`src/rtl/systolic_skew_feeder.sv`:
```
// systolic_skew_feeder: feeds an 8x8 output-stationary PE cluster.
// Beats are accepted one per handshake and then diagonally skewed, so lane i
// is presented i cycles after lane 0. A last flag travels with each beat.
// After the final beat the skew is flushed, en is held while partial sums
// settle, and a one-cycle tile_done marks the cycle where results are valid.
// DRAIN_CYCLES is assumed to be at least 1.
module systolic_skew_feeder #(
  parameter int LANES        = 8,
  parameter int DW           = 16,
  parameter int MAX_K        = 256,
  parameter int DRAIN_CYCLES = 8
) (
  input  logic                  clk,
  input  logic                  rst,
  input  logic                  in_valid,
  output logic                  in_ready,
  input  logic [LANES*DW-1:0]   in_act,
  input  logic [LANES*DW-1:0]   in_wgt,
  input  logic                  in_last,
  output logic [LANES*DW-1:0]   activations,
  output logic [LANES*DW-1:0]   weights,
  output logic [LANES-1:0]      done,
  output logic                  en,
  output logic                  busy,
  output logic                  tile_done
);

  typedef enum logic [2:0] {
    IDLE,
    STREAM,
    FLUSH,
    DRAIN,
    FINISH
  } state_t;

  localparam int PW = 8;

  state_t          state;
  logic [8:0]      beat_cnt;
  logic [PW-1:0]   phase_cnt;

  logic                 accept;
  logic                 beat_last;
  logic [LANES*DW-1:0]  lane_act_in;
  logic [LANES*DW-1:0]  lane_wgt_in;
  logic                 lane_last_in;

  // Ready only in the accepting states, and never while reset is held.
  assign in_ready = !rst && ((state == IDLE) || (state == STREAM));
  assign accept   = in_valid && in_ready;

  // The beat reaching MAX_K closes the tile even without in_last.
  assign beat_last = in_last || (beat_cnt == 9'(MAX_K - 1));

  // Cycles without an accepted beat inject zeros, which add nothing to a MAC.
  assign lane_act_in  = accept ? in_act : '0;
  assign lane_wgt_in  = accept ? in_wgt : '0;
  assign lane_last_in = accept && beat_last;

  // Tile sequencer with registered en, busy and tile_done.
  // NOTE: sequential state uses non-blocking assignments so every register
  // samples pre-edge values, independent of statement order.
  always_ff @(posedge clk) begin
    if (rst) begin
      state     <= IDLE;
      beat_cnt  <= '0;
      phase_cnt <= '0;
      en        <= 1'b0;
      busy      <= 1'b0;
      tile_done <= 1'b0;
    end else begin
      tile_done <= 1'b0;
      case (state)
        IDLE: begin
          if (accept) begin
            beat_cnt <= 9'd1;
            en       <= 1'b1;
            busy     <= 1'b1;
            if (beat_last) begin
              state     <= FLUSH;
              phase_cnt <= PW'(LANES - 1);
            end else begin
              state <= STREAM;
            end
          end
        end
        STREAM: begin
          if (accept) begin
            beat_cnt <= beat_cnt + 9'd1;
            if (beat_last) begin
              state     <= FLUSH;
              phase_cnt <= PW'(LANES - 1);
            end
          end
        end
        FLUSH: begin
          // Ends on the cycle the last lane shows its final element.
          if (phase_cnt == '0) begin
            state     <= DRAIN;
            phase_cnt <= PW'(DRAIN_CYCLES - 1);
          end else begin
            phase_cnt <= phase_cnt - PW'(1);
          end
        end
        DRAIN: begin
          if (phase_cnt == '0) begin
            state     <= FINISH;
            tile_done <= 1'b1;
          end else begin
            phase_cnt <= phase_cnt - PW'(1);
          end
        end
        FINISH: begin
          // en drops after the results-valid cycle, clearing the array.
          state    <= IDLE;
          en       <= 1'b0;
          busy     <= 1'b0;
          beat_cnt <= '0;
        end
        default: begin
          state <= IDLE;
          en    <= 1'b0;
          busy  <= 1'b0;
        end
      endcase
    end
  end

  // Lane i gets i+1 register stages, producing the diagonal skew.
  for (genvar i = 0; i < LANES; i++) begin : g_lane
    logic [DW-1:0] act_sr  [0:i];
    logic [DW-1:0] wgt_sr  [0:i];
    logic          last_sr [0:i];

    // Shift this lane's activation, weight and last flag one stage per cycle.
    // NOTE: the skew registers are reset so an aborted tile leaves no stale
    // elements or last flags in flight.
    always_ff @(posedge clk) begin
      if (rst) begin
        for (int s = 0; s <= i; s++) begin
          act_sr[s]  <= '0;
          wgt_sr[s]  <= '0;
          last_sr[s] <= 1'b0;
        end
      end else begin
        act_sr[0]  <= lane_act_in[i*DW +: DW];
        wgt_sr[0]  <= lane_wgt_in[i*DW +: DW];
        last_sr[0] <= lane_last_in;
        for (int s = 1; s <= i; s++) begin
          act_sr[s]  <= act_sr[s-1];
          wgt_sr[s]  <= wgt_sr[s-1];
          last_sr[s] <= last_sr[s-1];
        end
      end
    end

    assign activations[i*DW +: DW] = act_sr[i];
    assign weights[i*DW +: DW]     = wgt_sr[i];
    assign done[i]                 = last_sr[i];
  end

endmodule

```
`config.mk`:
```
export PLATFORM = ihp-sg13g2
export DESIGN_NAME = systolic_skew_feeder
export DESIGN_NICKNAME = d
export VERILOG_FILES = /design/src/rtl/systolic_skew_feeder.sv
export SDC_FILE = /design/constraint.sdc
export NUM_CORES = 1
export LEC_CHECK = 0
export BUFFER_PORTS_ARGS = -buffer_cell sg13g2_buf_4
export CORE_ASPECT_RATIO = 1.1
export CORE_MARGIN = 20
export CORE_UTILIZATION = 55
export CTS_CLUSTER_DIAMETER = 30
export CTS_CLUSTER_SIZE = 7
export DETAILED_ROUTE_END_ITERATION = 8
export PLACE_DENSITY = 0.84
export SYNTH_ARGS = -nofsm -noshare
export SYNTH_HDL_FRONTEND = slang
export SYNTH_SLANG_ARGS = --single-unit
```
`constraint.sdc`:
```
create_clock -name clk -period 1.8 [get_ports clk]
set_clock_uncertainty 0.15 [all_clocks]
set_input_delay 0.36 -clock clk [delete_from_list [all_inputs] [get_ports clk]]
set_output_delay 0.36 -clock clk [all_outputs]
set_load 0.01 [all_outputs]
```
# Word level (Yosys, flattened, before mapping)
# Memories as Yosys holds them, arrays and structs flattened.
# Cells that the tools add are included.
# W data, S select, Z words.
word_totals:
  ram_bits: 1188
  n_memories: 24
  register_bits: 22
  elab_cells: 305
  out_inout_bits: 268
op_classes:
  n_addsub: 2
  reduce_logical: 20
  n_mux: 134
  n_bitwise: 107
  n_eq_ne: 13
memory_table:
  columns: ["name", "words", "width", "read_ports", "rd_ports_with_merged_regs", "write_ports", "line", "text"]
  rows:
  - ["g_lane[7].act_sr", 8, 16, 8, 0, 8, "131", "logic [DW-1:0] act_sr [0:i];"]
  - ["g_lane[7].wgt_sr", 8, 16, 8, 0, 8, "132", "logic [DW-1:0] wgt_sr [0:i];"]
  - ["g_lane[6].act_sr", 7, 16, 7, 0, 7, "131", null]
  - ["g_lane[6].wgt_sr", 7, 16, 7, 0, 7, "132", null]
  - ["g_lane[5].act_sr", 6, 16, 6, 0, 6, "131", null]
  - ["g_lane[5].wgt_sr", 6, 16, 6, 0, 6, "132", null]
  - ["+18 memories", null, null, null, null, null, null, null]
ops:
  columns: ["operator", "count"]
  rows:
  - ["$mux W16", 72]
  - ["$mux W128", 2]
  - ["$or A1 B1 Y1", 105]
  - ["$mux W1", 44]
  - ["$mux W8", 4]
  - ["$reduce_or A16 Y1", 2]
  - ["$pmux W9 S3", 1]
  - ["$pmux W8 S3", 1]
  - ["$mux W9", 2]
  - ["$mux W3", 5]
  - ["$ne A2 B2 Y1 const B", 6]
  - ["$pmux W3 S4", 1]
  - ["$add A9 B1 Y9 const B", 1]
  - ["$eq A9 B8 Y1 const B", 1]
  - ["$logic_not A8 Y1", 1]
  - ["$sub A8 B1 Y8 const B", 1]
  - ["$eq A3 B2 Y1 const B", 2]
  - ["$reduce_bool A3 Y1", 2]
  - ["$reduce_and A5 Y1", 1]
  - ["$ne A2 B1 Y1 const B", 2]
  - ["$reduce_and A4 Y1", 1]
  - ["$reduce_or A2 Y1", 2]
  - ["$eq A3 B1 Y1 const B", 1]
  - ["$eq A3 B3 Y1 const B", 1]
  - ["other kinds (11)", 15]

# Logic depth before layout (Yosys ltp)
# Gate-level depths: netlist of run 1.
depth:
  word_depth: 6
  ltp_mapped: 10
  mapped_depth_nobuf: 6

# Worst setup path before layout of run 1
# OpenSTA, ideal clock, no wires.
synth_path:
  path_type: "input port to flip-flop"
  startpoint: "in rst"
  endpoint: "reg phase_cnt[0]"
  path_buffers: 3
  arrival_time_ps: 1253
  slack_ps: 259
  setup_ps: 138
  path_stages: 9
  t_required_ps: 1512
  cell_sequence: "buf_2 -> nand2b_2 -> nor2_2 -> buf_4 -> a221oi_1 -> or3_1 -> buf_8 -> a21oi_2 -> a221oi_1"
synth_via:
  elab_chain_cells: 5
synth_rtl:
  columns: ["element", "line", "text"]
  rows:
  - ["from (decl)", "14", "input logic rst,"]
  - ["$logic_not A1 Y1", "49", "assign in_ready = !rst && ((state == IDLE) || (state == STREAM));"]
  - ["$logic_and A1 B1 Y1", "49", null]
  - ["$logic_and A1 B1 Y1", "50", "assign accept = in_valid && in_ready;"]
  - ["$ne A2 B1 Y1 (no line)", null, null]
  - ["$reduce_and A4 Y1 (no line)", null, null]
  - ["to (signal assigned)", "81", "phase_cnt <= PW'(LANES - 1);"]
  - ["to (signal assigned)", "92", "phase_cnt <= PW'(LANES - 1);"]
  - ["to (signal assigned)", "100", "phase_cnt <= PW'(DRAIN_CYCLES - 1);"]
  - ["to (decl)", "40", "logic [PW-1:0] phase_cnt;"]
# Several ways; a longest one is shown, not always the timed one.
# A chain may end at the register's enable or synchronous reset.

# Worst setup path after layout of run 1
layout_path:
  startpoint: "reg state[2]"
  endpoint: "mem g_lane[0].act_sr[0][12]"
layout_via:
  elab_chain_cells: 6
  elab_cells_between_ends: 7
  cone_classes: "eq/ne (1); mux (2); reduce/logical (4)"
layout_rtl:
  columns: ["element", "line", "text"]
  rows:
  - ["from (decl)", "38", "state_t state;"]
  - ["from (signal assigned)", "65", "state <= IDLE;"]
  - ["from (signal assigned)", "80", "state <= FLUSH;"]
  - ["from (signal assigned)", "83", "state <= STREAM;"]
  - ["$eq A3 B1 Y1 or $logic_not A3 Y1 (tied branches)", "49", null]
  - ["$logic_or A1 B1 Y1 (*)", "49", null]
  - ["$logic_and A1 B1 Y1 (*)", "49", null]
  - ["$logic_and A1 B1 Y1 (*)", "50", null]
  - ["$mux W128 (*)", "56", "assign lane_act_in = accept ? in_act : '0;"]
  - ["$mux W16 (no line) (*)", null, null]
  - ["to (decl)", "131", null]
# Every way passes the cells marked *; elsewhere a longest branch is shown, timed or not.

==> results of run 1 <==
-- how the worst max path moves through the flow --
stage / to / startpoint / cells past startpoint
6_report: g_lane[0].act_sr[0][12]$_SDFF_PP0_ / state[2]$_SDFFE_PP0P_ / 8
5_1_grt: phase_cnt[5]$_SDFFE_PP0P_ / state[1]$_SDFFE_PP0P_ / 8
4_1_cts: in_ready / state[2]$_SDFFE_PP0P_ / 3
3_5_place_dp: g_lane[6].wgt_sr[3][2]$_SDFF_PP0_ / rst / 7
3_3_place_gp: g_lane[6].wgt_sr[3][2]$_SDFF_PP0_ / rst / 7
2_1_floorplan: phase_cnt[0]$_SDFFE_PP0P_ / rst / 9
-- layer usage --
layer | wire length [µm] | up-vias | global-route usage
Metal1 | - | 12800 | -
Metal2 | 102100 | 12370 | 0.3861
Metal3 | 57370 | 975 | 0.1617
Metal4 | 10110 | 5 | 0.01539
Metal5 | 7 | - | 0
-- cell families (layout without fill, tap and decap cells) --
logic type | count (synthesis) | count (layout) | synth area share
compound gates | 33 | 33 | 0.004724
simple gates | 1236 | 1236 | 0.1566
other cells | 1 | 1182 | 0.0001011
flops | 1182 | 1182 | 0.8064
xor+xnor | 7 | 7 | 0.001415
mux | 1 | 1 | 0.0002527
buf+inv | 286 | 1493 | 0.03052
-- worst register-to-register path: cells and delay by family (launching register included) --
family                 cells  stage delay (ps)
buffers and inverters      5              680
DFF                        1              260
and+or+nand+nor            3              490
-- where the power goes --
| group | total [mW] | internal, mW | switching [mW] |
|---|---|---|---|
| registers | 37.4 | 37.1 | 0.294 |
| logic | 3.20 | 1.51 | 1.69 |
| clock network | 41.0 | 29.3 | 11.7 |
| total | 81.6 | 67.9 | 13.7 |
-- Yosys cell counts, drive strengths merged --
library cell	number
a21o	2
a21oi	7
a221oi	4
a22oi	3
and2	259
and3	1
buf	279
dfrbpq	1182
inv	7
mux2	1
nand2	12
nand2b	2
nand3	5
nand3b	1
nand4	7
nor2	23
nor2b	906
nor3	10
nor4	2
o21ai	17
or2	4
or3	2
or4	2
tiehi	1
xnor2	1
xor2	6
-- through the flow --
step	instances	area (µm²)	power (mW)	utilization	worst slack, ps
2_1_floorplan	3927	80380	39.08	-	259.4
3_3_place_gp	4388	87490	39.86	0.6793	119.6
3_5_place_dp	4389	87500	39.94	0.6794	70.38
4_1_cts	5134	108800	80.68	0.8448	44.24
5_1_grt	5134	108800	83.04	0.8448	12.84
6_report	5134	108800	81.55	0.8448	102.0
-- flip-flops by register name, summed over array words and instances, names as in the netlist --
register and cells:
g_lane.act_sr 576, tile_done 1, g_lane.wgt_sr 576, beat_cnt 9, state 3, phase_cnt 8, busy 1, g_lane.last_sr 8
-- final cells by class --
cell class / count / share of cell area
tie cells: 1182 / 0.07884
flip-flops and latches: 1182 / 0.5322
clock inverters: 110 / 0.007170
clock buffers: 379 / 0.1502
inverters: 7 / 0.0003502
multi-input cells: 1277 / 0.1076
repair buffers: 997 / 0.1236
-- repair_timing --
action,4_1_cts,5_1_grt
hold buffers,256,0
endpoints found under the setup margin,0,2
resized for setup,0,2
hold endpoints to repair,256,0
==> results.py, run 1 <==
metrics = {
    "global_routing": {
        "grt_max_degree": 17,
        "overflow": 0,
        "grt_pass1_vias": 27020,
        "antenna_found_initial": 0,
        "grt_pass1_wl_um": 242200,
        "track_usage": 0.1347,
    },
    "sta": {
        "holdWs_ps": 95.04,
        "tightest_slew_ps": 296.8,
        "setup_violations": 0,
        "fin_crit_sh": 0.9433,
        "setup_tns_ps": 0,
        "fin_crit_ps": 1698,
        "max_freq_ghz": 0.5889,
        "rsz0062_at_grt": "false",
        "drv_fanout": 1,
        "relSlewSlack": 0.8817,
        "maxSlewViolCount": 0,
        "hold_violations": 0,
    },
    "place": {
        "dp_hpwl_um": 79100,
        "gp_congestion": 0.6025,
        "port_buffers": 527,
    },
    "min_path": {
        "min_to": "g_lane[5].act_sr[5][2]$_SDFF_PP0_",
        "min_from": "g_lane[5].act_sr[4][2]$_SDFF_PP0_",
        "hold_path_depth": 1,
        "hold_path_class": "reg2reg",
    },
    "logic_synthesis": {
        "yosys-top-cells-area": "dfrbpq_1, nor2b_1, and2_1",
        "avgSynthCellArea_um2": 26.15,
        "synth_warnings": 7,
        "syn_inst": 2746,
        "yosys.area.top_type": "dfrbpq_1",
        "syn_area_um2": 71810,
        "yosysSeqAreaShare": 0.8064,
        "ys_types": 33,
        "synth_top_area_frac": 0.8064,
        "ys_ff_latch": 1182,
    },
    "clock_network": {
        "cts_made_buffers": 323,
        "cts_root_buffer": "buf_16",
        "htree_levels": 6,
        "cts_sinks": 1182,
        "cts.path.max_buffers": 4,
        "clk_pin_slew_ps": 20,
        "clk_latency_ps": 420,
        "cts_tree": "built",
        "cts_setup_buffers": 0,
    },
    "setup_path": {
        "critPathKind": "reg2reg",
        "setup.worst_path.end_class": "register",
        "worstReg2RegEnd": "g_lane[0].act_sr[0][12]$_SDFF_PP0_",
        "crit_buf_inv": 5,
        "worstPathArrival_ps": 1830,
        "r2r_cells": 8,
        "critPathTopFamily": "buffers and inverters",
        "required_ps": 1930,
        "startpoint_type": "register",
        "crit_chain": "or2_1 -> nor2_2 -> buf_8 -> buf_8 -> buf_2 -> buf_1 -> buf_1 -> and2_1",
        "cp_slowest_cell": "dfrbpq_1",
        "reg2reg_from": "state[2]$_SDFFE_PP0P_",
        "regToRegSetupSlack_ps": 100,
        "critPathMaxFanout": 8,
        "cp_slowest_stage_delay_ps": 260,
    },
    "floorplanning": {
        "num_rows": 99,
        "num_tap_cells": 0,
        "die_width_um": 384.5,
        "die_h_um": 419.0,
        "io_pins": 528,
        "initial_core_util": 0.5575,
        "die-area_um2": 161100,
        "design.core.area_um2": 128800,
    },
    "status": {
        "violations": "max-fanout violations",
        "run_status": "finished with violations",
    },
    "detailed_routing": {
        "vias_per_cell": 5.092,
        "drtIter0Drc": 1916,
        "ant_nets": 0,
        "vias": 26140,
        "wire_per_inst_um": 33.02,
        "drc": 0,
        "first_pass_iters": 5,
        "drt_wl_total_um": 169500,
    },
    "layout": {
        "final_nets": 5230,
        "num-fill-cells": 3295,
        "antenna_cells": 0,
        "seq_area_um2": 57900,
        "final_cell_mix": "dfrbpq_1, tiehi, nor2b_1",
        "area_delta_synth_final_pct": 51.53,
        "multi_input_area_um2": 11710,
        "drive_above_1_share": 0.1952,
    },
    "power": {
        "p_leak_nw": 2490,
        "ir_drop_uv": 10160,
        "p_per_area_nw_per_um2": 749.5,
    },
    "run": {
        "cap_violations": 0,
    },
}
No activity file was read; power rests on OpenSTA's default activity.
==> run 2: changes to the inputs <==
Settings changed: GPL_TIMING_DRIVEN set to 0.
==> run 2 against run 1 <==
Compared with the run above:
- cell count is 4.1% higher
- highest routed layer unchanged
- setup slack worse by 60 ps
- first-iteration DRC count grew 4.6%
- die area is the same
- largest cell class unchanged
- fmax decreased by 3.4%
- the flow still finishes with violations (max-fanout violations)
- combinational power is 14% higher
==> results.py, run 2 (synthesized netlist as in run 1, its figures left out) <==
metrics = {
    "status": {
        "run_status": "finished with violations",
        "violations": "max-fanout violations",
    },
    "detailed_routing": {
        "drt_wl_total_um": 189200,
        "ant_nets": 0,
        "vias": 27490,
        "first_pass_iters": 6,
        "vias_per_cell": 5.145,
        "wire_per_inst_um": 35.42,
        "drc": 0,
        "drtIter0Drc": 2005,
    },
    "setup_path": {
        "setup.worst_path.end_class": "register",
        "worstPathArrival_ps": 1880,
        "regToRegSetupSlack_ps": 80,
        "required_ps": 1920,
        "crit_buf_inv": 7,
        "critPathMaxFanout": 8,
        "cp_slowest_cell": "buf_1",
        "startpoint_type": "input port",
        "cp_slowest_stage_delay_ps": 270,
        "critPathKind": "in2reg",
        "critPathTopFamily": "buffers and inverters",
        "crit_chain": "buf_4 -> buf_8 -> buf_4 -> buf_1 -> buf_2 -> buf_1 -> buf_1 -> nor2b_1",
        "timing.critical_path.mode_cell": "buf_1",
    },
    "global_routing": {
        "grt_pass1_wl_um": 264300,
        "grt_max_degree": 17,
        "track_usage": 0.1498,
        "grt_pass1_vias": 27990,
        "overflow": 0,
        "antenna_found_initial": 3,
    },
    "clock_network": {
        "htree_levels": 6,
        "cts.path.max_buffers": 4,
        "cts_sinks": 1182,
        "cts_root_buffer": "buf_16",
        "clk_latency_ps": 410,
        "clk_pin_slew_ps": 20,
        "cts_tree": "built",
        "cts_made_buffers": 326,
    },
    "sta": {
        "maxSlewViolCount": 0,
        "relSlewSlack": 0.8596,
        "holdWs_ps": 94.32,
        "setup_violations": 0,
        "max_freq_ghz": 0.5689,
        "hold_violations": 0,
        "drv_fanout": 1,
        "tightest_slew_ps": 352.0,
        "rsz0062_at_grt": "false",
        "fin_crit_ps": 1758,
        "setup_tns_ps": 0,
        "fin_crit_sh": 0.9765,
    },
    "place": {
        "port_buffers": 526,
        "place_area_um2": 88970,
        "dp_hpwl_um": 92660,
        "place_inst": 4585,
        "gp_congestion": 0.5925,
    },
    "floorplanning": {
        "die_width_um": 384.5,
        "die_h_um": 419.0,
        "initial_core_util": 0.5575,
        "num_rows": 99,
        "die-area_um2": 161100,
        "design.core.area_um2": 128800,
        "num_tap_cells": 0,
        "io_pins": 528,
    },
    "power": {
        "p_leak_nw": 2381,
        "p_per_area_nw_per_um2": 746.1,
        "ir_drop_uv": 20670,
    },
    "layout": {
        "num-fill-cells": 3234,
        "final_cell_mix": "dfrbpq_1, tiehi, nor2b_1",
        "drive_above_1_share": 0.1922,
        "area_delta_synth_final_pct": 54.34,
        "fin_area_um2": 110800,
        "top_regs": "g_lane.act_sr x576, g_lane.wgt_sr x576, beat_cnt x9",
        "layoutNonFillerInstCount": 5342,
        "postLayoutCoreUtil": 0.8605,
        "final_nets": 5433,
    },
    "run": {
        "cap_violations": 0,
    },
    "min_path": {
        "hold_path_class": "reg2reg",
    },
}
[run 2: changes by cell type in the layout (fill, tap and decap cells not counted), sizes merged]
cell       before   now
antennanp       0     3
buf          1120  1329
inv           117   113
[run 2: repair_timing]
item	CTS	global route
resized for setup	39	14
pin swaps	2	5
hold buffers	256	0
hold endpoints to repair	256	0
setup buffers	0	5
endpoints found under the setup margin	536	154
[run 2: worst paths after layout]
path	start	to	depth (start not counted)
setup / recovery	rst	g_lane[7].wgt_sr[0][125]$_SDFF_PP0_	8
hold / removal	g_lane[4].wgt_sr[0][41]$_SDFF_PP0_	g_lane[4].wgt_sr[0][57]$_SDFF_PP0_	1
setup reg to reg	state[1]$_SDFFE_PP0P_	g_lane[2].act_sr[0][12]$_SDFF_PP0_	11
hold reg to reg	g_lane[4].wgt_sr[0][41]$_SDFF_PP0_	g_lane[4].wgt_sr[0][57]$_SDFF_PP0_	1
[run 2: routing by layer]
| metal | up-vias | GRT usage | wire (µm) |
|---|---|---|---|
| Metal2 | 13140 | 0.4287 | 112800 |
| Metal1 | 13230 | - | - |
| Metal4 | 4 | 0.02159 | 13120 |
| Metal5 | - | 0 | 2 |
| Metal3 | 1118 | 0.1770 | 63320 |
[run 2: report_power, final]
part | switching (mW) | total [mW] | internal (mW)
Sequential | 0.264 | 37.3 | 37.1
Combinational | 1.92 | 3.64 | 1.72
Clock | 11.8 | 41.7 | 29.9
Total | 14.0 | 82.7 | 68.7
[run 2: area by class of cell]
class	count	area, µm²	area share
clock inverters	106	736.6	0.006647
tie cells	1182	8578	0.07740
flip-flops and latches	1182	57900	0.5225
repair buffers	920	12990	0.1172
clock buffers	388	16710	0.1507
multi-input cells	1277	11710	0.1056
plain buffers	277	2156	0.01945
diodes	3	16.33	0.0001473
inverters	7	38.10	0.0003438
[run 2: stage by stage]
stage               power, mW  setup slack (ps)
global route            84.15             3.643
floorplan               39.08             259.4
CTS                     81.73             20.18
detailed placement      40.25            -753.9
finish                  82.69             42.37
global placement        39.98            -381.9
==> run 3: changes to the inputs <==
Settings changed: ABC_AREA set to 1.
==> run 3 against run 2 <==
Compared with the run above:
- the run still ends with max-fanout violations unresolved
- synthesized cell count increased by 0.66%
- critical path depth up 2
- first-iteration DRC count rose by 26%
- fmax grew 0.11%
- cell count rose by 0.28%
- critical endpoint is now g_lane[6].wgt_sr[4][1]$_SDFF_PP0_
- via count increased by 4.4%
- synthesized area about the same
- core utilization shrank 0.11 points
- die area about the same
- sequential power shrank 2%
==> results.py, run 3 <==
metrics = {
    "sta": {
        "max_freq_ghz": 0.5696,
        "fin_crit_sh": 0.9753,
        "fin_crit_ps": 1756,
        "setup_violations": 0,
        "tightest_slew_ps": 443.2,
        "drv_fanout": 1,
        "relSlewSlack": 0.8233,
        "maxSlewViolCount": 0,
        "hold_violations": 0,
        "setup_tns_ps": 0,
    },
    "detailed_routing": {
        "wire_per_inst_um": 37.59,
        "vias": 28690,
        "drc": 0,
        "vias_per_cell": 5.355,
        "drt_wl_total_um": 201400,
        "ant_nets": 0,
        "drtIter0Drc": 2522,
        "first_pass_iters": 5,
    },
    "floorplanning": {
        "die_h_um": 418.9,
        "die-area_um2": 161100,
        "initial_core_util": 0.5574,
        "die_width_um": 384.5,
        "design.core.area_um2": 128800,
        "num_rows": 99,
        "io_pins": 528,
        "num_tap_cells": 0,
    },
    "clock_network": {
        "cts_setup_buffers": 0,
        "cts_tree": "built",
        "htree_levels": 6,
        "clk_pin_slew_ps": 30,
        "cts_sinks": 1182,
        "cts.path.max_buffers": 4,
        "clk_latency_ps": 410,
        "cts_made_buffers": 325,
        "cts_root_buffer": "buf_16",
    },
    "logic_synthesis": {
        "syn_inst": 2764,
        "yosys-top-cells-area": "dfrbpq_1, nor2b_1, buf_1",
        "syn_area_um2": 71780,
        "ys_types": 30,
        "synth_ff_type": "dfrbpq_1",
        "ys_top_cells_by_count": "dfrbpq_1, nor2b_1, buf_1",
        "avgSynthCellArea_um2": 25.97,
        "yosysSeqAreaShare": 0.8066,
        "synth_warnings": 7,
        "synth.most_common_cell": "dfrbpq_1",
        "synth_top_area_frac": 0.8066,
        "yosys.area.top_type": "dfrbpq_1",
        "ys_ff_latch": 1182,
    },
    "power": {
        "ir_drop_uv": 19510,
        "p_per_area_nw_per_um2": 729.7,
        "p_leak_nw": 2419,
    },
    "global_routing": {
        "track_usage": 0.1572,
        "antenna_found_initial": 7,
        "overflow": 0,
        "grt_max_degree": 17,
        "grt_pass1_wl_um": 276000,
        "grt_pass1_vias": 28630,
    },
    "layout": {
        "final_nets": 5446,
        "final_cell_mix": "dfrbpq_1, tiehi, nor2b_1",
        "num-fill-cells": 3103,
        "area_delta_synth_final_pct": 54.19,
        "fin_area_um2": 110700,
        "drive_above_1_share": 0.1990,
        "layoutNonFillerInstCount": 5357,
        "antenna_cells": 0,
        "top_regs": "g_lane.act_sr x576, g_lane.wgt_sr x576, beat_cnt x9",
    },
    "place": {
        "place_area_um2": 88950,
        "gp_congestion": 0.6354,
        "port_buffers": 527,
        "dp_hpwl_um": 94950,
        "place_inst": 4602,
    },
    "setup_path": {
        "critPathMaxFanout": 8,
        "startpoint_type": "input port",
        "r2r_cells": 11,
        "setup.worst_path.end_class": "register",
        "required_ps": 1880,
        "reg2reg_from": "state[2]$_SDFFE_PP0P_",
        "worstReg2RegEnd": "g_lane[2].wgt_sr[0][4]$_SDFF_PP0_",
        "worstPathArrival_ps": 1830,
        "critPathKind": "in2reg",
        "regToRegSetupSlack_ps": 70,
    },
    "min_path": {
        "hold_path_depth": 1,
        "min_from": "g_lane[3].wgt_sr[1][9]$_SDFF_PP0_",
        "hold_path_class": "reg2reg",
        "min_to": "g_lane[3].wgt_sr[2][9]$_SDFF_PP0_",
    },
    "run": {
        "cap_violations": 0,
    },
    "status": {
        "violations": "max-fanout violations",
        "run_status": "finished with violations",
    },
}
## run 3: cell types whose count changed after synthesis, moves of 11 or more
cell and change:
nand2_1 +16, and2_1 -258, nand2_2 +14, o21ai_1 -15
nor2b_1 +257, inv_1 +11
## run 3: final cells by class
class / count / area [µm²] / share of cell area
Clock buffer: 386 / 16640 / 0.1503
Buffer: 271 / 2021 / 0.01826
Clock inverter: 112 / 805.6 / 0.007278
Inverter: 21 / 137.9 / 0.001246
Multi-Input combinational cell: 1289 / 11760 / 0.1062
Sequential cell: 1182 / 57900 / 0.5231
Timing Repair Buffer: 914 / 12840 / 0.1160
Tie cell: 1182 / 8578 / 0.07750
## run 3: worst max-delay path by stage
stage	slack (ps)	from	cells after the start	endpoint
2_1_floorplan	460	state[2]$_SDFFE_PP0P_	13	phase_cnt[6]$_SDFFE_PP0P_
3_3_place_gp	-370	rst	6	g_lane[6].act_sr[2][0]$_SDFF_PP0_
3_5_place_dp	-690	rst	10	g_lane[7].act_sr[0][16]$_SDFF_PP0_
4_1_cts	4	rst	10	g_lane[7].act_sr[0][39]$_SDFF_PP0_
5_1_grt	-20	state[2]$_SDFFE_PP0P_	11	g_lane[2].wgt_sr[0][4]$_SDFF_PP0_
6_report	40	rst	10	g_lane[6].wgt_sr[4][1]$_SDFF_PP0_
## run 3: worst max-delay path, stage by stage
cell,delay (ps)
buf_4,60
buf_1,70
buf_2,180
buf_1,140
buf_2,160
buf_1,150
buf_2,170
buf_1,130
buf_2,150
nor2b_1,240
## run 3: metrics by stage
stage	power [mW]	util	hold WS, ps	setup WS (ps)
global placement	38.11	0.6833	96.60	-365.1
finish	80.77	0.8594	94.75	44.38
detailed placement	38.25	0.6906	97.76	-692.9
global route	81.95	0.8594	76.08	-19.79
CTS	79.67	0.8587	67.70	3.648
floorplan	37.48	-	96.36	458.2
## run 3: what timing repair did
action | CTS | global route
hold endpoints to repair | 256 | 0
hold buffers | 256 | 0
setup endpoints to repair | 309 | 226
resized for setup | 9 | 35
## run 3: logic make-up (layout without fill, tap and decap cells)
kind of cell	count (synthesis)	count (layout)	share of synthesized area
xor+xnor	2	2	0.0004044
compound gates	16	16	0.002325
simple gates	1271	1271	0.1605
flops	1182	1182	0.8066
other cells	1	1182	0.0001011
buf+inv	292	1704	0.03003
## run 3: power by group
group / internal, mW / switching (mW)
clock: 29.8 / 12.1
combinational: 1.09 / 1.31
sequential: 36.2 / 0.137
## run 3: metal layers
metal / GRT usage / wire [µm] / vias to the layer above
Metal1: - / - / 13220
Metal2: 0.4489 / 118500 / 14060
Metal3: 0.1905 / 68510 / 1380
Metal4: 0.01748 / 14050 / 26
Metal5: 0 / 278 / -
